The PDK used here is ASAP7 with modified .lib files: the timing, capacitance and power values were changed, while the .lef, .gds and wire RC files are unchanged. All results below are for the modified .lib, and differ from what the original PDK gives.

===== config.mk =====
export PLATFORM = asap7
export DESIGN_NAME = mid3_filter_ctrl_flat
export DESIGN_NICKNAME = d
export VERILOG_FILES = /design/src/rtl/mid3_filter_ctrl_if.sv /design/src/rtl/mid3_filter_ctrl.sv /design/src/flat_wrapper.sv
export SDC_FILE = /design/constraint.sdc
export NUM_CORES = 1
export LEC_CHECK = 0
export BUFFER_PORTS_ARGS = -buffer_cell BUFx3_ASAP7_75t_R
export CAP_MARGIN = 25
export CORE_MARGIN = 1
export CORE_UTILIZATION = 55
export CORNER = WC
export CTS_CLUSTER_SIZE = 28
export DETAILED_ROUTE_END_ITERATION = 10
export PLACE_DENSITY = 0.76
export RECOVER_POWER = 100
export SYNTH_ARGS = -nofsm -noshare
export SYNTH_HDL_FRONTEND = slang
export SYNTH_SLANG_ARGS = --single-unit
export WC_NLDM_LIB_FILES = /design/modified/asap7sc7p5t_AO_RVT_SS_nldm_211120.lib /design/modified/asap7sc7p5t_INVBUF_RVT_SS_nldm_220122.lib /design/modified/asap7sc7p5t_OA_RVT_SS_nldm_211120.lib /design/modified/asap7sc7p5t_SIMPLE_RVT_SS_nldm_211120.lib /design/modified/asap7sc7p5t_SEQ_RVT_SS_nldm_220123.lib

===== constraint.sdc =====
# times in ps, capacitances in fF
create_clock -name clock -period 5050 [get_ports clock]
set_input_delay 252.5 -clock clock [delete_from_list [all_inputs] [get_ports clock]]
set_output_delay 252.5 -clock clock [all_outputs]
set_load 2 [all_outputs]

===== src/rtl/mid3_filter_ctrl_if.sv =====
// Sample-stream and result signals between the capture logic, the trimmed-mean
// controller and the display/position logic.
interface mid3_filter_ctrl_if;
  logic [7:0] sample_in;
  logic       sample_valid;
  logic       flush;
  logic [7:0] filtered_out;
  logic       out_valid;
  logic       busy;
  logic       window_full;

  modport master (
    output sample_in, sample_valid, flush,
    input  filtered_out, out_valid, busy, window_full
  );

  modport slave (
    input  sample_in, sample_valid, flush,
    output filtered_out, out_valid, busy, window_full
  );
endinterface


===== src/rtl/mid3_filter_ctrl.sv =====
// Sliding 5-sample window feeding a middle-three sorter, followed by a serial
// divide-by-3 that produces the trimmed mean of the three middle samples.
module mid3_of5 (
  input  logic [7:0] data1,
  input  logic [7:0] data2,
  input  logic [7:0] data3,
  input  logic [7:0] data4,
  input  logic [7:0] data5,
  output logic [7:0] mid1,
  output logic [7:0] mid2,
  output logic [7:0] mid3
);
  logic [7:0] s [5];
  logic [7:0] tmp;

  always_comb begin
    s[0] = data1;
    s[1] = data2;
    s[2] = data3;
    s[3] = data4;
    s[4] = data5;
    tmp  = '0;
    for (int i = 0; i < 4; i++) begin
      for (int j = 0; j < 4 - i; j++) begin
        if (s[j] > s[j+1]) begin
          tmp    = s[j];
          s[j]   = s[j+1];
          s[j+1] = tmp;
        end
      end
    end
    mid1 = s[1];
    mid2 = s[2];
    mid3 = s[3];
  end
endmodule

module mid3_filter_ctrl (
  input  logic                 clock,
  input  logic                 reset,
  mid3_filter_ctrl_if.slave    bus
);
  typedef enum logic [1:0] {IDLE, CAPTURE, DIV, DONE} state_t;

  state_t     state_q, state_d;
  logic [7:0] win_q [5];
  logic [7:0] win_d [5];
  logic [2:0] wp_q, wp_d;
  logic [2:0] cnt_q, cnt_d;
  logic       pending_q, pending_d;
  logic [9:0] sum_q, sum_d;
  logic [1:0] rem_q, rem_d;
  logic [3:0] step_q, step_d;
  logic [7:0] filtered_out_q, filtered_out_d;
  logic       out_valid_q, out_valid_d;
  logic       busy_q, window_full_q;

  logic [7:0] mid1, mid2, mid3;
  logic [2:0] trial, diff;
  logic       ge3, accept;
  logic [9:0] shifted;

  mid3_of5 u_sort (
    .data1 (win_q[0]),
    .data2 (win_q[1]),
    .data3 (win_q[2]),
    .data4 (win_q[3]),
    .data5 (win_q[4]),
    .mid1  (mid1),
    .mid2  (mid2),
    .mid3  (mid3)
  );

  // Restoring divide step: sum_q doubles as the dividend shifter, quotient
  // bits enter at the LSB as dividend bits leave at the MSB.
  assign trial   = {rem_q, sum_q[9]};
  assign ge3     = (trial >= 3'd3);
  assign diff    = trial - 3'd3;
  assign shifted = {sum_q[8:0], ge3};
  assign accept  = bus.sample_valid && !bus.flush;

  always_comb begin
    // NOTE: every _d gets a hold default first so no path leaves it unassigned (no latches).
    state_d        = state_q;
    win_d          = win_q;
    wp_d           = wp_q;
    cnt_d          = cnt_q;
    pending_d      = pending_q;
    sum_d          = sum_q;
    rem_d          = rem_q;
    step_d         = step_q;
    filtered_out_d = filtered_out_q;
    out_valid_d    = 1'b0;

    if (accept) begin
      win_d[wp_q] = bus.sample_in;
      wp_d        = (wp_q == 3'd4) ? 3'd0 : wp_q + 3'd1;
      if (cnt_q != 3'd5) cnt_d = cnt_q + 3'd1;
    end

    unique case (state_q)
      IDLE: begin
        if (accept && cnt_d == 3'd5) state_d = CAPTURE;
      end
      CAPTURE: begin
        sum_d   = {2'b00, mid1} + {2'b00, mid2} + {2'b00, mid3};
        rem_d   = 2'd0;
        step_d  = 4'd0;
        state_d = DIV;
        if (accept) pending_d = 1'b1;
      end
      DIV: begin
        sum_d  = shifted;
        rem_d  = ge3 ? diff[1:0] : trial[1:0];
        step_d = step_q + 4'd1;
        if (step_q == 4'd9) begin
          state_d        = DONE;
          filtered_out_d = shifted[7:0];
          out_valid_d    = 1'b1;
        end
        if (accept) pending_d = 1'b1;
      end
      DONE: begin
        // A sample landing in DONE is already in the window for the rerun.
        if (pending_q || accept) begin
          state_d   = CAPTURE;
          pending_d = 1'b0;
        end else begin
          state_d = IDLE;
        end
      end
      default: state_d = IDLE;
    endcase

    if (bus.flush) begin
      state_d        = IDLE;
      cnt_d          = 3'd0;
      wp_d           = 3'd0;
      pending_d      = 1'b0;
      out_valid_d    = 1'b0;
      filtered_out_d = filtered_out_q;
    end
  end

  always_ff @(posedge clock) begin
    if (reset) begin
      state_q        <= IDLE;
      // NOTE: the window is a small register file, not RAM, so it is cleared on reset.
      for (int i = 0; i < 5; i++) win_q[i] <= '0;
      wp_q           <= '0;
      cnt_q          <= '0;
      pending_q      <= 1'b0;
      sum_q          <= '0;
      rem_q          <= '0;
      step_q         <= '0;
      filtered_out_q <= '0;
      out_valid_q    <= 1'b0;
      busy_q         <= 1'b0;
      window_full_q  <= 1'b0;
    end else begin
      state_q        <= state_d;
      win_q          <= win_d;
      wp_q           <= wp_d;
      cnt_q          <= cnt_d;
      pending_q      <= pending_d;
      sum_q          <= sum_d;
      rem_q          <= rem_d;
      step_q         <= step_d;
      filtered_out_q <= filtered_out_d;
      out_valid_q    <= out_valid_d;
      busy_q         <= (state_d != IDLE);
      window_full_q  <= (cnt_d == 3'd5);
    end
  end

  assign bus.filtered_out = filtered_out_q;
  assign bus.out_valid    = out_valid_q;
  assign bus.busy         = busy_q;
  assign bus.window_full  = window_full_q;
endmodule


===== src/flat_wrapper.sv =====
// flat-port wrapper written by rule: the top's interface ports become plain ports
module mid3_filter_ctrl_flat 
  (clock, reset, bus_sample_in, bus_sample_valid, bus_flush, bus_filtered_out, bus_out_valid, bus_busy, bus_window_full);
  mid3_filter_ctrl_if bus_i ();
  input  logic clock;
  input  logic reset;
  input wire logic [$bits(bus_i.sample_in)-1:0] bus_sample_in;
  input wire logic [$bits(bus_i.sample_valid)-1:0] bus_sample_valid;
  input wire logic [$bits(bus_i.flush)-1:0] bus_flush;
  output wire logic [$bits(bus_i.filtered_out)-1:0] bus_filtered_out;
  output wire logic [$bits(bus_i.out_valid)-1:0] bus_out_valid;
  output wire logic [$bits(bus_i.busy)-1:0] bus_busy;
  output wire logic [$bits(bus_i.window_full)-1:0] bus_window_full;
  assign bus_i.sample_in = bus_sample_in;
  assign bus_i.sample_valid = bus_sample_valid;
  assign bus_i.flush = bus_flush;
  assign bus_filtered_out = bus_i.filtered_out;
  assign bus_out_valid = bus_i.out_valid;
  assign bus_busy = bus_i.busy;
  assign bus_window_full = bus_i.window_full;
  mid3_filter_ctrl u_core (.clock(clock), .reset(reset), .bus(bus_i));
endmodule

===== asap7_excerpts/config.mk =====
# From asap7/config.mk (excerpt)
# A value set with ?= is a default, which the design's own settings replace.
export DONT_USE_CELLS          = *x1p*_ASAP7* *xp*_ASAP7*
export DONT_USE_CELLS          += SDF* ICG*
export MIN_ROUTING_LAYER       ?= M2
export MIN_CLK_ROUTING_LAYER   ?= M4
export MAX_ROUTING_LAYER       ?= M7

===== asap7_excerpts/tech.lef =====
# From asap7/lef/asap7_tech_1x_201209.lef (excerpt)
LAYER M2
  TYPE ROUTING ;
  DIRECTION HORIZONTAL ;
  WIDTH 0.018 ;
  PITCH 0.045 0.036 ;
END M2
LAYER M3
  TYPE ROUTING ;
  DIRECTION VERTICAL ;
  PITCH 0.036 ;
  WIDTH 0.018 ;
END M3
LAYER M4
  TYPE ROUTING ;
  DIRECTION HORIZONTAL ;
  PITCH 0.048 ;
  WIDTH 0.024 ;
END M4
LAYER M5
  TYPE ROUTING ;
  DIRECTION VERTICAL ;
  PITCH 0.048 ;
  WIDTH 0.024 ;
END M5
LAYER M6
  TYPE ROUTING ;
  DIRECTION HORIZONTAL ;
  PITCH 0.064 ;
  WIDTH 0.032 ;
END M6
LAYER M7
  TYPE ROUTING ;
  DIRECTION VERTICAL ;
  PITCH 0.064 ;
  WIDTH 0.032 ;
  TYPE ROUTING ;
  DIRECTION VERTICAL ;
END M7
# From asap7/lef/asap7sc7p5t_28_R_1x_220121a.lef (excerpt)
SITE asap7sc7p5t
  CLASS CORE ;
  SIZE 0.054 BY 0.270 ;
END asap7sc7p5t

===== asap7_excerpts/setRC.tcl =====
# From asap7/setRC.tcl (excerpt)
# Resistance in kohm and capacitance in fF, per um of wire. Final timing uses extracted values instead.
set_layer_rc -layer M2 -resistance 4.62311E-02 -capacitance 1.84542E-01
set_layer_rc -layer M3 -resistance 3.63251E-02 -capacitance 1.53955E-01
set_layer_rc -layer M4 -resistance 2.03083E-02 -capacitance 1.89434E-01
set_layer_rc -layer M5 -resistance 1.93005E-02 -capacitance 1.71593E-01
set_layer_rc -layer M6 -resistance 1.18619E-02 -capacitance 1.76146E-01
set_layer_rc -layer M7 -resistance 1.25311E-02 -capacitance 1.47030E-01
set_wire_rc -signal -resistance 3.23151E-02 -capacitance 1.73323E-01
set_wire_rc -clock -resistance 5.13971E-02 -capacitance 1.44549E-01

===== asap7_excerpts/modified/cells.lib =====
/* Modified .lib (not the original ASAP7 values) */
/* Excerpt of the modified library that the flow read. Cells: for some kinds of gate, the type with
   the most total area after synthesis (run 1). Some cells of the worst setup path after layout (run
   1) are included. Some of that path's arcs have their delay table, with only the index points near
   the path's slews and loads. Where several tables fit an arc's edges, the slowest sets its delay;
   tables that set no delay on this path are left out. The other tables are samples, cut to their
   first index points. Units and nominal conditions, the same in each file, are given once. Other
   cells, attributes and tables are omitted. */
/* /design/modified/asap7sc7p5t_AO_RVT_SS_nldm_211120.lib (modified) */
library (asap7sc7p5t_AO_RVT_SS_nldm_211120) {
  delay_model : table_lookup;
  capacitive_load_unit (1,ff);
  leakage_power_unit : "1pW";
  time_unit : "1ps";
  voltage_unit : "1V";
  input_threshold_pct_fall : 50;
  input_threshold_pct_rise : 50;
  nom_voltage : 0.63;
  output_threshold_pct_fall : 50;
  output_threshold_pct_rise : 50;
  slew_lower_threshold_pct_fall : 10;
  slew_lower_threshold_pct_rise : 10;
  slew_upper_threshold_pct_fall : 90;
  slew_upper_threshold_pct_rise : 90;
  lu_table_template (delay_template_7x7_x1) {
    variable_1 : input_net_transition;
    variable_2 : total_output_net_capacitance;
  }
  cell (AO21x1_ASAP7_75t_R) {
    area : 0.08748;
    leakage_power () {
      value : 1404.1;
    }
    pin (Y) {
      direction : output;
      function : "(A1 * A2) + (B)";
      timing () {
        related_pin : "A1";
        timing_sense : positive_unate;
        timing_type : combinational;
        cell_fall (delay_template_7x7_x1) {
          index_1 ("40, 80, 160");
          index_2 ("1.44, 2.88, 5.76");
          values ( \
            "86.0446, 101.386, 129.46", \
            "103.563, 119.299, 147.861", \
            "127.014, 143.299, 171.928" \
          );
        }
      }
    }
    pin (A1) {
      direction : input;
      capacitance : 0.607117;
    }
    pin (A2) {
      direction : input;
      capacitance : 0.623337;
    }
    pin (B) {
      direction : input;
      capacitance : 0.624386;
    }
  }
}
/* /design/modified/asap7sc7p5t_INVBUF_RVT_SS_nldm_220122.lib (modified) */
library (asap7sc7p5t_INVBUF_RVT_SS_nldm_211120) {
  lu_table_template (delay_template_7x7_x1) {
    variable_1 : input_net_transition;
    variable_2 : total_output_net_capacitance;
  }
  cell (BUFx2_ASAP7_75t_R) {
    area : 0.0729;
    leakage_power () {
      value : 1961.34;
    }
    pin (Y) {
      direction : output;
      function : "A";
    }
    pin (A) {
      direction : input;
      capacitance : 0.66858;
    }
  }
  cell (BUFx3_ASAP7_75t_R) {
    area : 0.08748;
    pin (Y) {
      direction : output;
      function : "A";
      timing () {
        related_pin : "A";
        timing_sense : positive_unate;
        timing_type : combinational;
        cell_fall (delay_template_7x7_x1) {
          index_1 ("20, 40, 80, 160");
          index_2 ("2.88, 5.76, 11.52");
          values ( \
            "50.2144, 58.6956, 73.6967", \
            "60.605, 69.118, 84.1129", \
            "76.9809, 85.8667, 101.197", \
            "98.2844, 108.023, 123.759" \
          );
        }
      }
    }
    pin (A) {
      direction : input;
      capacitance : 0.775773;
    }
  }
  cell (INVx1_ASAP7_75t_R) {
    area : 0.04374;
    leakage_power () {
      value : 650.585;
    }
    pin (Y) {
      direction : output;
      function : "!A";
      timing () {
        related_pin : "A";
        timing_sense : negative_unate;
        timing_type : combinational;
        cell_rise (delay_template_7x7_x1) {
          index_1 ("40, 80, 160");
          index_2 ("0.72, 1.44, 2.88, 5.76");
          values ( \
            "22.3861, 29.7771, 40.9654, 61.4349", \
            "29.6702, 39.9617, 55.4156, 78.2977", \
            "38.8613, 53.1257, 74.7192, 106.805" \
          );
        }
      }
    }
    pin (A) {
      direction : input;
      capacitance : 0.590341;
    }
  }
}
/* /design/modified/asap7sc7p5t_OA_RVT_SS_nldm_211120.lib (modified) */
library (asap7sc7p5t_OA_RVT_SS_nldm_211120) {
  lu_table_template (delay_template_7x7_x1) {
    variable_1 : input_net_transition;
    variable_2 : total_output_net_capacitance;
  }
  power_lut_template (power_template_7x7_x1) {
    variable_1 : input_transition_time;
    variable_2 : total_output_net_capacitance;
  }
  cell (OA211x2_ASAP7_75t_R) {
    area : 0.11664;
    leakage_power () {
      value : 2648.77;
    }
    pin (Y) {
      direction : output;
      function : "(A1 * B * C) + (A2 * B * C)";
      internal_power () {
        related_pin : "C";
        when : "(!A1 * A2 * B)";
        rise_power (power_template_7x7_x1) {
          index_1 ("5, 10");
          index_2 ("1.44, 2.88, 5.76");
          values ( \
            "0.116805, 0.119866, 0.124218", \
            "0.116256, 0.119326, 0.123719" \
          );
        }
      }
    }
    pin (A1) {
      direction : input;
      capacitance : 0.511345;
    }
    pin (A2) {
      direction : input;
      capacitance : 0.543985;
    }
    pin (B) {
      direction : input;
      capacitance : 0.412384;
    }
    pin (C) {
      direction : input;
      capacitance : 0.423926;
    }
  }
  cell (OAI21x1_ASAP7_75t_R) {
    area : 0.11664;
    pin (Y) {
      direction : output;
      function : "(!A1 * !A2) + (!B)";
      timing () {
        related_pin : "A2";
        timing_sense : negative_unate;
        timing_type : combinational;
        cell_rise (delay_template_7x7_x1) {
          index_1 ("10, 20, 40");
          index_2 ("0.72, 1.44, 2.88");
          values ( \
            "18.0106, 23.0952, 33.2166", \
            "20.8043, 25.9139, 35.9912", \
            "25.3176, 31.096, 41.6596" \
          );
        }
      }
    }
    pin (A1) {
      direction : input;
      capacitance : 1.16191;
    }
    pin (A2) {
      direction : input;
      capacitance : 0.988035;
    }
    pin (B) {
      direction : input;
      capacitance : 1.31934;
    }
  }
}
/* /design/modified/asap7sc7p5t_SIMPLE_RVT_SS_nldm_211120.lib (modified) */
library (asap7sc7p5t_SIMPLE_RVT_SS_nldm_211120) {
  lu_table_template (delay_template_7x7_x1) {
    variable_1 : input_net_transition;
    variable_2 : total_output_net_capacitance;
  }
  power_lut_template (power_template_7x7_x1) {
    variable_1 : input_transition_time;
    variable_2 : total_output_net_capacitance;
  }
  cell (AND2x2_ASAP7_75t_R) {
    area : 0.08748;
    leakage_power () {
      value : 2439.14;
    }
    pin (Y) {
      direction : output;
      function : "(A * B)";
      timing () {
        related_pin : "B";
        timing_sense : positive_unate;
        timing_type : combinational;
        cell_fall (delay_template_7x7_x1) {
          index_1 ("80, 160");
          index_2 ("1.44, 2.88, 5.76");
          values ( \
            "84.8435, 93.0562, 106.438", \
            "109.749, 118.586, 132.743" \
          );
        }
      }
    }
    pin (A) {
      direction : input;
      capacitance : 0.671244;
    }
    pin (B) {
      direction : input;
      capacitance : 0.735582;
    }
  }
  cell (MAJx2_ASAP7_75t_R) {
    area : 0.13122;
    leakage_power () {
      value : 1695.11;
    }
    pin (Y) {
      direction : output;
      function : "(A * B) + (A * C) + (B * C)";
      timing () {
        related_pin : "C";
        timing_sense : positive_unate;
        timing_type : combinational;
        when : "(!A * B)";
        cell_fall (delay_template_7x7_x1) {
          index_1 ("20, 40, 80");
          index_2 ("2.88, 5.76, 11.52");
          values ( \
            "58.6736, 68.8964, 86.515", \
            "64.7954, 74.9854, 92.6178", \
            "75.1208, 85.4824, 103.039" \
          );
        }
      }
    }
    pin (A) {
      direction : input;
      capacitance : 0.661497;
    }
    pin (B) {
      direction : input;
      capacitance : 1.24501;
    }
    pin (C) {
      direction : input;
      capacitance : 1.05032;
    }
  }
  cell (NAND2x1_ASAP7_75t_R) {
    area : 0.08748;
    leakage_power () {
      value : 897.512;
    }
    pin (Y) {
      direction : output;
      function : "(!A) + (!B)";
      internal_power () {
        related_pin : "B";
        rise_power (power_template_7x7_x1) {
          index_1 ("5, 10, 20");
          index_2 ("0.72, 1.44");
          values ( \
            "0.162576, 0.167661", \
            "0.155899, 0.162266", \
            "0.150714, 0.154148" \
          );
        }
      }
    }
    pin (A) {
      direction : input;
      capacitance : 0.980393;
    }
    pin (B) {
      direction : input;
      capacitance : 0.979911;
    }
  }
  cell (NAND3x1_ASAP7_75t_R) {
    area : 0.16038;
    pin (Y) {
      direction : output;
      function : "(!A) + (!B) + (!C)";
      timing () {
        related_pin : "C";
        timing_sense : negative_unate;
        timing_type : combinational;
        cell_rise (delay_template_7x7_x1) {
          index_1 ("40, 80");
          index_2 ("0.72, 1.44, 2.88");
          values ( \
            "41.3816, 47.618, 59.5611", \
            "56.5862, 64.5741, 78.4423" \
          );
        }
      }
    }
    pin (A) {
      direction : input;
      capacitance : 1.27762;
    }
    pin (B) {
      direction : input;
      capacitance : 1.24138;
    }
    pin (C) {
      direction : input;
      capacitance : 1.18644;
    }
  }
  cell (NOR2x1_ASAP7_75t_R) {
    area : 0.08748;
    leakage_power () {
      value : 1825.92;
    }
    pin (Y) {
      direction : output;
      function : "(!A * !B)";
      timing () {
        related_pin : "A";
        timing_sense : negative_unate;
        timing_type : combinational;
        cell_rise (delay_template_7x7_x1) {
          index_1 ("5, 10, 20");
          index_2 ("0.72, 1.44");
          values ( \
            "17.2914, 23.0576", \
            "19.3152, 25.1241", \
            "22.8187, 28.671" \
          );
        }
      }
    }
    pin (A) {
      direction : input;
      capacitance : 1.41031;
    }
    pin (B) {
      direction : input;
      capacitance : 1.43348;
    }
  }
  cell (OR3x1_ASAP7_75t_R) {
    area : 0.08748;
    leakage_power () {
      value : 1658.4;
    }
    pin (Y) {
      direction : output;
      function : "(A) + (B) + (C)";
      timing () {
        related_pin : "C";
        timing_sense : positive_unate;
        timing_type : combinational;
        cell_fall (delay_template_7x7_x1) {
          index_1 ("10, 20");
          index_2 ("1.44, 2.88, 5.76");
          values ( \
            "94.146, 111.248, 140.521", \
            "97.9224, 114.986, 144.245" \
          );
        }
      }
    }
    pin (A) {
      direction : input;
      capacitance : 0.664507;
    }
    pin (B) {
      direction : input;
      capacitance : 0.618193;
    }
    pin (C) {
      direction : input;
      capacitance : 0.618823;
    }
  }
  cell (XNOR2x2_ASAP7_75t_R) {
    area : 0.16038;
    leakage_power () {
      value : 2558.37;
    }
    pin (Y) {
      direction : output;
      function : "(A * B) + (!A * !B)";
    }
    pin (A) {
      direction : input;
      capacitance : 0.911213;
    }
    pin (B) {
      direction : input;
      capacitance : 0.867379;
    }
  }
  cell (XOR2x2_ASAP7_75t_R) {
    area : 0.16038;
    pin (Y) {
      direction : output;
      function : "(A * !B) + (!A * B)";
      timing () {
        related_pin : "A";
        timing_sense : negative_unate;
        timing_type : combinational;
        when : "B";
        cell_fall (delay_template_7x7_x1) {
          index_1 ("80, 160, 320");
          index_2 ("1.44, 2.88");
          values ( \
            "83.2605, 89.9548", \
            "98.3666, 105.125", \
            "118.699, 125.551" \
          );
        }
      }
    }
    pin (A) {
      direction : input;
      capacitance : 0.855728;
    }
    pin (B) {
      direction : input;
      capacitance : 0.910168;
    }
  }
}
/* /design/modified/asap7sc7p5t_SEQ_RVT_SS_nldm_220123.lib (modified) */
library (asap7sc7p5t_SEQ_RVT_SS_nldm_220123) {
  lu_table_template (delay_template_7x7) {
    variable_1 : input_net_transition;
    variable_2 : total_output_net_capacitance;
  }
  power_lut_template (passive_power_template_7x1) {
    variable_1 : input_transition_time;
  }
  cell (DFFHQNx1_ASAP7_75t_R) {
    area : 0.2916;
    leakage_power () {
      value : 3116.76;
    }
    pin (QN) {
      direction : output;
      function : "IQN";
      timing () {
        related_pin : "CLK";
        timing_sense : non_unate;
        timing_type : rising_edge;
        cell_fall (delay_template_7x7) {
          index_1 ("40, 80");
          index_2 ("2.88, 5.76, 11.52");
          values ( \
            "172.353, 204.367, 256.775", \
            "190.203, 222.214, 274.64" \
          );
        }
      }
    }
    pin (CLK) {
      direction : input;
      capacitance : 0.634226;
      internal_power () {
        when : "(!D * !QN)";
        fall_power (passive_power_template_7x1) {
          index_1 ("5, 10, 20");
          values ( \
            "0.333963, 0.332407, 0.329375" \
          );
        }
      }
    }
    pin (D) {
      direction : input;
      capacitance : 0.745111;
    }
    ff (IQN,IQNN) {
      clocked_on : "CLK";
      next_state : "!D";
    }
  }
}

The following results are with the modified .lib, not the original.
-- Yosys cells after proc, flatten, opt, wreduce, memory -nomap -nowiden
Cells that the tools add are included.
- output and inout port bits: 11
- bits of input ports: 12
- logic and storage cells: 92
- flip-flop bits (word level): 76
- order comparisons: 13
- bitwise operators: 3
- reductions and logical operators: 14
- add/sub/neg operators: 6
- equal/unequal tests: 10
- mux-type cells: 30
- operators by type and width (operator ; number):
    $mux W16 ; 9
    $gt A8 B8 Y1 ; 10
    $bwmux W40 ; 1
    $demux W8 S3 ; 1
    $pmux W10 S2 ; 1
    $mux W8 ; 2
    $mux W3 ; 4
    $add A10 B8 Y10 ; 1
    $add A8 B8 Y9 ; 1
    $eq A3 B3 Y1 const B ; 3
    $mux W2 ; 4
    $pmux W2 S4 ; 1
    $pmux W4 S2 ; 1
    $add A3 B1 Y3 const B ; 2
    $reduce_and A3 Y1 ; 2
    $reduce_bool A2 Y1 ; 3
    $add A4 B1 Y4 const B ; 1
    $eq A2 B2 Y1 const B ; 2
    $eq A4 B4 Y1 const B ; 1
    $ge A4 B4 Y1 const B ; 1
    $lt A4 B1 Y1 const B ; 1
    $mux W1 ; 4
    $ne A2 B1 Y1 const B ; 2
    $not A3 Y4 ; 1
    other kinds (13) ; 17

-- Logic depth before layout (Yosys ltp)
Gate-level depths: netlist (run 1).
- depth in word-level cells: 17
- depth in mapped cells: 61
- gate-level depth less buffers: 48

-- Modules after synthesis
Synthesis (run 1) repeated with hierarchy kept, for this count alone.
- cells, all modules: 1319
- area total of the unflattened synthesis: 152.084 um^2
- modules (own cells, without submodules) (module ; instances ; seq. area each (um^2) ; area an instance (um^2) ; cells an instance):
    mid3_of5 ; 1 ; 0.000 ; 95.980 ; 874
    mid3_filter_ctrl ; 1 ; 22.162 ; 56.104 ; 445

-- Worst setup path after synthesis (run 1)
No wires, ideal clock.
- path kind: register to register
- from: register u_core.win_q[33] (netlist bit)
- to: register u_core.sum_q[8]
- required time: 4998.8 ps
- cell stages (with the launch flop): 54
- data arrival time: 5105.0 ps
- buffers on the path: 5
- path slack: -106.2 ps
- cells stage by stage: DFFHQNx1 -> INVx1 -> AO211x2 -> AO22x2 -> AOI211x1 -> OR3x2 -> AO21x1 -> AOI221x1 -> OAI21x1 -> BUFx4f -> AO32x1 -> OR4x1 -> OR4x1 -> OR3x1 -> AND4x1 -> OR3x1 -> OR3x1 -> AO221x1 -> [18 not listed] -> BUFx6f -> BUFx12f -> NOR2x1 -> AO21x1 -> INVx1 -> FAx1 -> XOR2x2 -> XNOR2x2 -> FAx1 -> INVx1 -> FAx1 -> MAJx2 -> MAJx2 -> AND2x4 -> OR3x1 -> AND3x1 -> OAI21x1 -> AO32x1
- word-level cells in the longest chain between the ends: 17
- elaborated cells on any way between the ends: 23
- ends and longest elaborated chain (element ; line ; RTL):
    from (decl) ; mid3_filter_ctrl.sv:46 ; logic [7:0] win_q [5];
    from (signal assigned) ; mid3_filter_ctrl.sv:162 ; win_q <= win_d;
    $gt A8 B8 Y1 ; mid3_filter_ctrl.sv:25 ; if (s[j] > s[j+1]) begin
    $mux W16 (*) ; mid3_filter_ctrl.sv:25 ;
    $gt A8 B8 Y1 ; mid3_filter_ctrl.sv:25 ;
    $mux W16 ; mid3_filter_ctrl.sv:25 ;
    $gt A8 B8 Y1 ; mid3_filter_ctrl.sv:25 ;
    $mux W16 ; mid3_filter_ctrl.sv:25 ;
    $gt A8 B8 Y1 ; mid3_filter_ctrl.sv:25 ;
    $mux W16 ; mid3_filter_ctrl.sv:25 ;
    $gt A8 B8 Y1 ; mid3_filter_ctrl.sv:25 ;
    $mux W16 ; mid3_filter_ctrl.sv:25 ;
    $gt A8 B8 Y1 ; mid3_filter_ctrl.sv:25 ;
    $mux W16 ; mid3_filter_ctrl.sv:25 ;
    $gt A8 B8 Y1 ; mid3_filter_ctrl.sv:25 ;
    $mux W8 ; mid3_filter_ctrl.sv:25 ;
    $add A8 B8 Y9 ; mid3_filter_ctrl.sv:106 ; sum_d = {2'b00, mid1} + {2'b00, mid2} + {2'b00, mid3};
    $add A10 B8 Y10 (*) ; mid3_filter_ctrl.sv:106 ;
    $pmux W10 S2 (*) ; mid3_filter_ctrl.sv:101 ; unique case (state_q)
    to (signal assigned) ; mid3_filter_ctrl.sv:166 ; sum_q <= sum_d;
    to (decl) ; mid3_filter_ctrl.sv:51 ; logic [9:0] sum_q, sum_d;
Mark *: on every way between the ends. The rest lies on a longest branch, timed or not.
A chain may end at the register's enable or synchronous reset.

-- Final worst setup path (run 1)
- from: register u_core.win_q[35] (netlist bit)
- to: register u_core.sum_q[8]
Same word-level chain as after synthesis.

-- Cells and area after synthesis (run 1), for the excerpt's cell types
- instances and area (library cell ; number ; area (um^2)):
    DFFHQNx1 ; 76 ; 22.162
    OA211x2 ; 119 ; 13.880
    NAND2x1 ; 135 ; 11.810
    AO21x1 ; 108 ; 9.448
    AND2x2 ; 90 ; 7.873
    XNOR2x2 ; 45 ; 7.217
    BUFx2 ; 60 ; 4.374
    OR3x1 ; 50 ; 4.374
    INVx1 ; 99 ; 4.330
    NOR2x1 ; 48 ; 4.199
    OAI21x1 ; 27 ; 3.149
    MAJx2 ; 23 ; 3.018
    XOR2x2 ; 14 ; 2.245
    NAND3x1 ; 12 ; 1.925
    BUFx3 ; 17 ; 1.487
    other types (37) ; 444 ; 56.818
    total ; 1367 ; 158.310

-- Cell delays on the worst setup path of the routed design (run 1)
With extracted wires. A load is pins plus wire; the timer also models wire resistance, so a delay can differ from the table's value at that load.
- path kind: register to register
- launch clock arrival: 163.4 ps
- arc by arc (library cell ; arc ; transitions ; wire delay to the input (ps) ; input slew (ps) ; load (fF) ; cell delay (ps)):
    DFFHQNx1 ; CLK to QN ; rise to fall ; 0.0 ; 75.8 ; 5.34 ; 215.5
    AND2x2 ; B to Y ; fall to fall ; 0.5 ; 134.9 ; 1.65 ; 103.2
    OA221x2 ; B1 to Y ; fall to fall ; 0.1 ; 34.5 ; 2.76 ; 66.3
    AO22x2 ; B1 to Y ; fall to fall ; 0.1 ; 33.4 ; 3.84 ; 107.9
    AO211x2 ; A2 to Y ; fall to fall ; 0.4 ; 59.4 ; 7.27 ; 123.7
    AO21x1 ; A1 to Y ; fall to fall ; 0.5 ; 92.1 ; 2.72 ; 121.0
    NAND3x1 ; C to Y ; fall to rise ; 0.4 ; 71.4 ; 1.82 ; 64.4
    AOI221x1 ; B1 to Y ; rise to fall ; 0.1 ; 73.0 ; 0.90 ; 77.7
    BUFx3 ; A to Y ; fall to fall ; 0.1 ; 88.3 ; 4.67 ; 84.6
    BUFx3 ; A to Y ; fall to fall ; 0.4 ; 39.7 ; 6.97 ; 71.8
    OA21x2 ; B to Y ; fall to fall ; 0.5 ; 47.4 ; 6.35 ; 58.1
    AO32x1 ; B2 to Y ; fall to fall ; 0.9 ; 47.6 ; 0.79 ; 108.6
    [32 not listed] ; - ; - ; - ; - ; - ; -
    XOR2x2 ; A to Y ; rise to fall ; 0.1 ; 97.0 ; 0.84 ; 83.6
    XNOR2x2 ; B to Y ; fall to rise ; 0.1 ; 25.6 ; 2.55 ; 77.4
    FAx1 ; B to CON ; rise to fall ; 0.3 ; 43.7 ; 0.75 ; 40.4
    INVx1 ; A to Y ; fall to rise ; 0.1 ; 63.3 ; 2.51 ; 45.7
    FAx1 ; CI to CON ; rise to fall ; 0.3 ; 57.4 ; 1.63 ; 52.2
    MAJx2 ; A to Y ; fall to fall ; 0.1 ; 63.9 ; 1.24 ; 63.5
    MAJx2 ; C to Y ; fall to fall ; 0.2 ; 21.8 ; 3.94 ; 62.7
    AND2x4 ; B to Y ; fall to fall ; 0.7 ; 37.7 ; 1.40 ; 59.2
    OR3x1 ; C to Y ; fall to fall ; 0.1 ; 19.5 ; 2.25 ; 107.2
    AND3x1 ; A to Y ; fall to fall ; 0.2 ; 66.2 ; 1.11 ; 63.1
    OAI21x1 ; A2 to Y ; fall to rise ; 0.1 ; 29.0 ; 0.56 ; 21.6
    AO32x1 ; A2 to Y ; rise to rise ; 0.0 ; 44.2 ; 0.78 ; 82.6
- data arrival time: 5070.2 ps
- required time: 5176.7 ps
- path slack: 106.4 ps

The following results are with the modified .lib, not the original.
==> results.json, run 1 <==
{
  "status": "completed",
  "grtUsageTotal_pct": 12.0,
  "dieArea_um2": 360,
  "netlist.area_leader.share_pct": 14.0,
  "worstMarginPinSlew_ps": 272,
  "drv_cap": 0,
  "ys_types": 52,
  "dp.cells": 1577,
  "vias": 14100,
  "setup_viol": 0,
  "drt-total-wl_um": 3780,
  "cpMostUsedCell": "OR4x1",
  "clockBufferDepth": 2,
  "placed_area_um2": 168,
  "holdWs_ps": 124,
  "timing.fmax_mhz": 202,
  "grt_pass1_wl_um": 5840,
  "fin_crit_ps": 4944,
  "layout.nets": 1516,
  "initialDrtViolationCount": 421,
  "ys_top_cells_by_count": "135 x NAND2x1, 119 x OA211x2, 108 x AO21x1",
  "arrival_ps": 5070,
  "skew_ps": 18.0,
  "synth-seq-area-share_pct": 14.0,
  "drc_errors": 0,
  "end_kind": "register",
  "path_max_fanout": 14,
  "syn_area_per_cell_um2": 0.116,
  "numCtsBuffers": 9,
  "dieWidth_um": 19.0,
  "syn_nets": 1383,
  "core_um2": 283,
  "clk_latency_ps": 167,
  "diodes": 0,
  "crit_slowest_cell": "DFFHQNx1",
  "cts_tree": "done",
  "vias_per_cell": 8.64,
  "postSynth.asyncResetShare_pct": 0,
  "htree_num_levels": 3,
  "crit_required_ps": 5177,
  "postLayoutCoreUtil_pct": 61.7,
  "ys_seq_elements": 76,
  "ant_nets": 0,
  "grt_max_degree": 41,
  "grt_pass1_vias": 12000,
  "instances_no_fill": 1629,
  "ys.warnings.count": 1,
  "drive_above_1_share_pct": 45.7,
  "fin_crit_sh_pct": 97.9,
  "chipHeight_um": 19.0,
  "initial_core_util_pct": 56.0,
  "io_pins": 23,
  "fp-row-count": 62,
  "wl_per_cell_um": 2.32,
  "crit_family": "simple AND/OR/NAND/NOR gates",
  "cts.root.buffer_cell": "BUFx4",
  "hold_viol_final": 0,
  "gp_congestion": 0.661,
  "critPathKind": "register to register",
  "synthTopCellsByArea": "DFFHQNx1 14%, OA211x2 8.8%, NAND2x1 7.5%",
  "crit_buf_inv": 9,
  "cp-start-kind": "register",
  "post-route-cell-area_um2": 175,
  "grt.overflow.total": 0,
  "first_pass_iters": 5,
  "synth_ff_type": "DFFHQNx1",
  "drv_slew": 0,
  "yosysMostFrequentCell": "NAND2x1",
  "cts_sinks": 76,
  "hold_path_class": "input port to register",
  "dp_hpwl_um": 3020,
  "area_growth_pct": 10.4,
  "syn_inst": 1367,
  "clkTransAtPathRegs_ps": 82,
  "port_buffers": 22,
  "synth_area_um2": 158,
  "relSlewSlack_pct": 15.1,
  "max_stage_delay_ps": 215,
  "yosys.area.top_type": "DFFHQNx1"
}
==> sequential cells by signal (all words and copies together) (netlist names) <==
signal,cells
u_core.pending_q,1
u_core.bus.filtered_out,8
u_core.step_q,4
u_core.bus.out_valid,1
u_core.bus.window_full,1
u_core.cnt_q,3
u_core.state_q,2
u_core.bus.busy,1
u_core.rem_q,2
u_core.wp_q,3
u_core.sum_q,10
u_core.win_q,40
==> through the flow <==
stage	TNS, ps	setup slack (ps)
floorplan	-146	-85.2
global placement	0	37.9
detailed placement	-12.8	-12.8
CTS	0	4.79
global route	-8.76	-8.76
finish	0	106
==> cells by family after synthesis <==
logic type                 count (synthesis)  share of synthesized area [%]
AOI/OAI and AO/OA                        515                           40.1
and+or+nand+nor                          503                           29.9
buffers and inverters                    187                           7.54
DFF                                       76                           14.0
xor gates and xnor gates                  59                           5.98
adders and majority gates                 27                           2.42
==> metal layers <==
metal | part of all wire (%) | wire length (um) | global-route usage [%] | vias up
M7 | 0 | 0 | 0 | -
M6 | 0 | 0 | 0 | 0
M5 | 0.95 | 36 | 1.04 | 0
M4 | 11 | 420 | 1.47 | 52
M3 | 51 | 1920 | 25.5 | 1081
M2 | 37 | 1400 | 29.7 | 7593
M1 | - | - | - | 5345
==> worst register-to-register path: cells and delay by family (launching register included) <==
family	cells	stage delay, ps
AOI/OAI and AO/OA	17	1533
xor gates and xnor gates	4	313
adders and majority gates	5	279
buffers and inverters	9	619
DFF	1	215
and+or+nand+nor	20	1948
==> final timing paths <==
kind	slack [ps]	endpoint	start	cells past startpoint
max	106	u_core.sum_q[8]	u_core.win_q[35]	55
min	124	u_core.win_q[6]	bus_sample_in[6]	2
max reg2reg	106	u_core.sum_q[8]	u_core.win_q[35]	55
min reg2reg	156	u_core.sum_q[1]	u_core.sum_q[1]	2
==> layout make-up <==
type	count	area (um^2)
clock buffers	9	0.919
well taps	124	3.62
inverters	99	4.34
fillers	1482	108
clock inverters	7	1.65
repair buffers	207	16.8
flip-flops and latches	76	22.2
multi-input cells	1107	125
==> layout by cell type, fill, tap and decap left out, drive strengths merged, types with 7 or more instances in the layout <==
cell type and instances:
OAI21 29, OAI22 9, AO32 29, XNOR2 45, NAND3 12, AO22 8
OA22 7, AOI22 10, AND4 31, DFFHQN 76, OR3 51, AO21 118
INV 102, NOR3 13, AND3 49, AOI21 44, AND5 11, NAND2 136
AOI211 19, AO211 25, XOR2 14, OA211 119, NOR2 48, AO221 20
AND2 92, BUF 216, OR2 31, MAJ 23, OR5 8, OA21 56
OR4 22
==> timing repair <==
| item | 4_1_cts | 5_1_grt |
|---|---|---|
| endpoints found under the setup margin | 1 | 4 |
| setup buffers | 3 | 28 |
| hold buffers | 0 | 0 |
| pin swaps | 3 | 35 |
| gates resized for setup | 6 | 31 |
| gates cloned | 0 | 5 |
Power of run 1 is left out: the tool's default activity adds up to more than one toggle a clock period on the data nets, which glitch-free logic cannot reach.
==> inputs of run 2 (changes only) <==
REMOVE_ABC_BUFFERS = 1   (was unset)
The following results are with the modified .lib, not the original.
==> run 2 against run 1 <==
Effect of this change: non-clock buffer count shrank 11; clock-buffer cell count is the same; sequential share of layout area grew 0.083 points; critical endpoint unchanged.
==> results.json, run 2 (synthesis results as in run 1) <==
{
  "skew_ps": 14.9,
  "first_pass_iters": 4,
  "cts_tree": "done",
  "top_register": "u_core.win_q",
  "globalRoute.busiestLayer": "M3",
  "hold_viol_final": 0,
  "fin_crit_sh_pct": 98.9,
  "clk_latency_ps": 166,
  "dieArea_um2": 360,
  "final_common_cell": "BUFx2",
  "vias": 14000,
  "io_pins": 23,
  "port_buffers": 22,
  "grt.overflow.total": 0,
  "cts.root.buffer_cell": "BUFx4",
  "setup_viol": 0,
  "crit_buf_inv": 7,
  "wl_m2_um": 1310,
  "grtUsageTotal_pct": 12.2,
  "status": "completed",
  "grt_pass1_wl_um": 5810,
  "fin_crit_ps": 4994,
  "drt-total-wl_um": 3890,
  "mostFrequentLayoutCells": "138 x BUFx2, 133 x NAND2x1, 119 x OA211x2",
  "max_stage_delay_ps": 205,
  "m4_wirelength_um": 376,
  "relSlewSlack_pct": 12.3,
  "m4_usage_pct": 1.79,
  "crit_slowest_cell": "DFFHQNx1",
  "numCtsBuffers": 9,
  "worstMarginPinSlew_ps": 281,
  "grt_max_degree": 41,
  "drive_above_1_share_pct": 46.2,
  "critPathKind": "register to register",
  "largest_reg_flops": 40,
  "rsz0062_at_grt": "yes",
  "core_um2": 283,
  "ant_nets": 0,
  "holdBufCountCts": 0,
  "chipHeight_um": 19.0,
  "dr_wl_m3_um": 2080,
  "cp-start-kind": "register",
  "initialDrtViolationCount": 369,
  "crit_family": "simple AND/OR/NAND/NOR gates",
  "grtUsagem3_pct": 27.6,
  "drv_slew": 0,
  "vias_per_cell": 8.65,
  "crit_required_ps": 5178,
  "cts_sinks": 76,
  "diodes": 0,
  "area_growth_pct": 9.63,
  "fp-row-count": 62,
  "wl_per_cell_um": 2.40,
  "path_max_fanout": 7,
  "drv_cap": 0,
  "htree_num_levels": 3,
  "end_kind": "register",
  "hold_path_class": "input port to register",
  "layout.nets": 1508,
  "gp_congestion": 0.646,
  "initial_core_util_pct": 56.0,
  "dp_hpwl_um": 3030,
  "arrival_ps": 5122,
  "tns_ps": 0,
  "clkTransAtPathRegs_ps": 75,
  "drc_errors": 0,
  "timing.fmax_mhz": 200,
  "n_fill_cell": 1487,
  "grt_pass1_vias": 11900,
  "m2_usage_pct": 26.5,
  "clockBufferDepth": 2,
  "dieWidth_um": 19.0
}
[run 2: changes by cell type in the layout (fill, tap and decap cells not counted), sizes merged]
cell | before | now
INV | 102 | 105
CKINVDC | 4 | 0
AND5 | 11 | 10
OA21 | 56 | 57
OR5 | 8 | 9
AO21 | 118 | 119
AO211 | 25 | 26
BUF | 216 | 205
[run 2: area by class of cell]
cell class | count | area, um^2 | share of cell area [%]
repair buffers | 196 | 15.9 | 9.16
well taps | 124 | 3.62 | 2.08
inverters | 99 | 4.34 | 2.50
flip-flops and latches | 76 | 22.2 | 12.8
clock buffers | 9 | 0.919 | 0.529
multi-input cells | 1110 | 126 | 72.6
clock inverters | 6 | 0.656 | 0.378
[run 2: path summary, 6_finish.rpt]
check | from | end | slack (ps) | depth (start not counted)
min | bus_sample_in[4] | u_core.win_q[36] | 126 | 2
max reg2reg | u_core.win_q[27] | u_core.sum_q[8] | 56 | 53
max | u_core.win_q[27] | u_core.sum_q[8] | 56 | 53
min reg2reg | u_core.sum_q[2] | u_core.sum_q[2] | 159 | 2
[run 2: per-stage QoR]
stage | hold slack, ps | worst slack [ps] | area, um^2 | cells | utilization [%]
after floorplan | 155 | -1466 | 151 | 1279 | -
after global placement | 159 | -53.4 | 164 | 1525 | 57.9
after detailed placement | 160 | -96.2 | 164 | 1525 | 57.9
after CTS | 122 | 0.938 | 167 | 1557 | 59.1
after global routing | 116 | -29.1 | 174 | 1620 | 61.3
final | 126 | 56.2 | 174 | 1620 | 61.3
[run 2: repair_timing]
| action | CTS | global route |
|---|---|---|
| cloned | 1 | 11 |
| setup endpoints to repair | 4 | 4 |
| setup buffers | 16 | 52 |
| resized for setup | 16 | 46 |
| pin swaps | 16 | 74 |
[run 2: worst register-to-register path, delay by kind of cell, from the launching register on]
family | cells | stage delay (ps)
AOI/OAI and AO/OA | 19 | 1646
xor gates and xnor gates | 2 | 154
adders and majority gates | 5 | 302
buffers and inverters | 7 | 552
DFF | 1 | 205
and+or+nand+nor | 20 | 2097
[run 2: per-layer routing]
layer	vias to the layer above	share of wire, %
M1	5334	-
M2	7565	34
M4	110	9.7
M5	3	3.1
M7	-	0
M3	1006	53
M6	0	0.10
Power of run 2 is left out for the same reason.
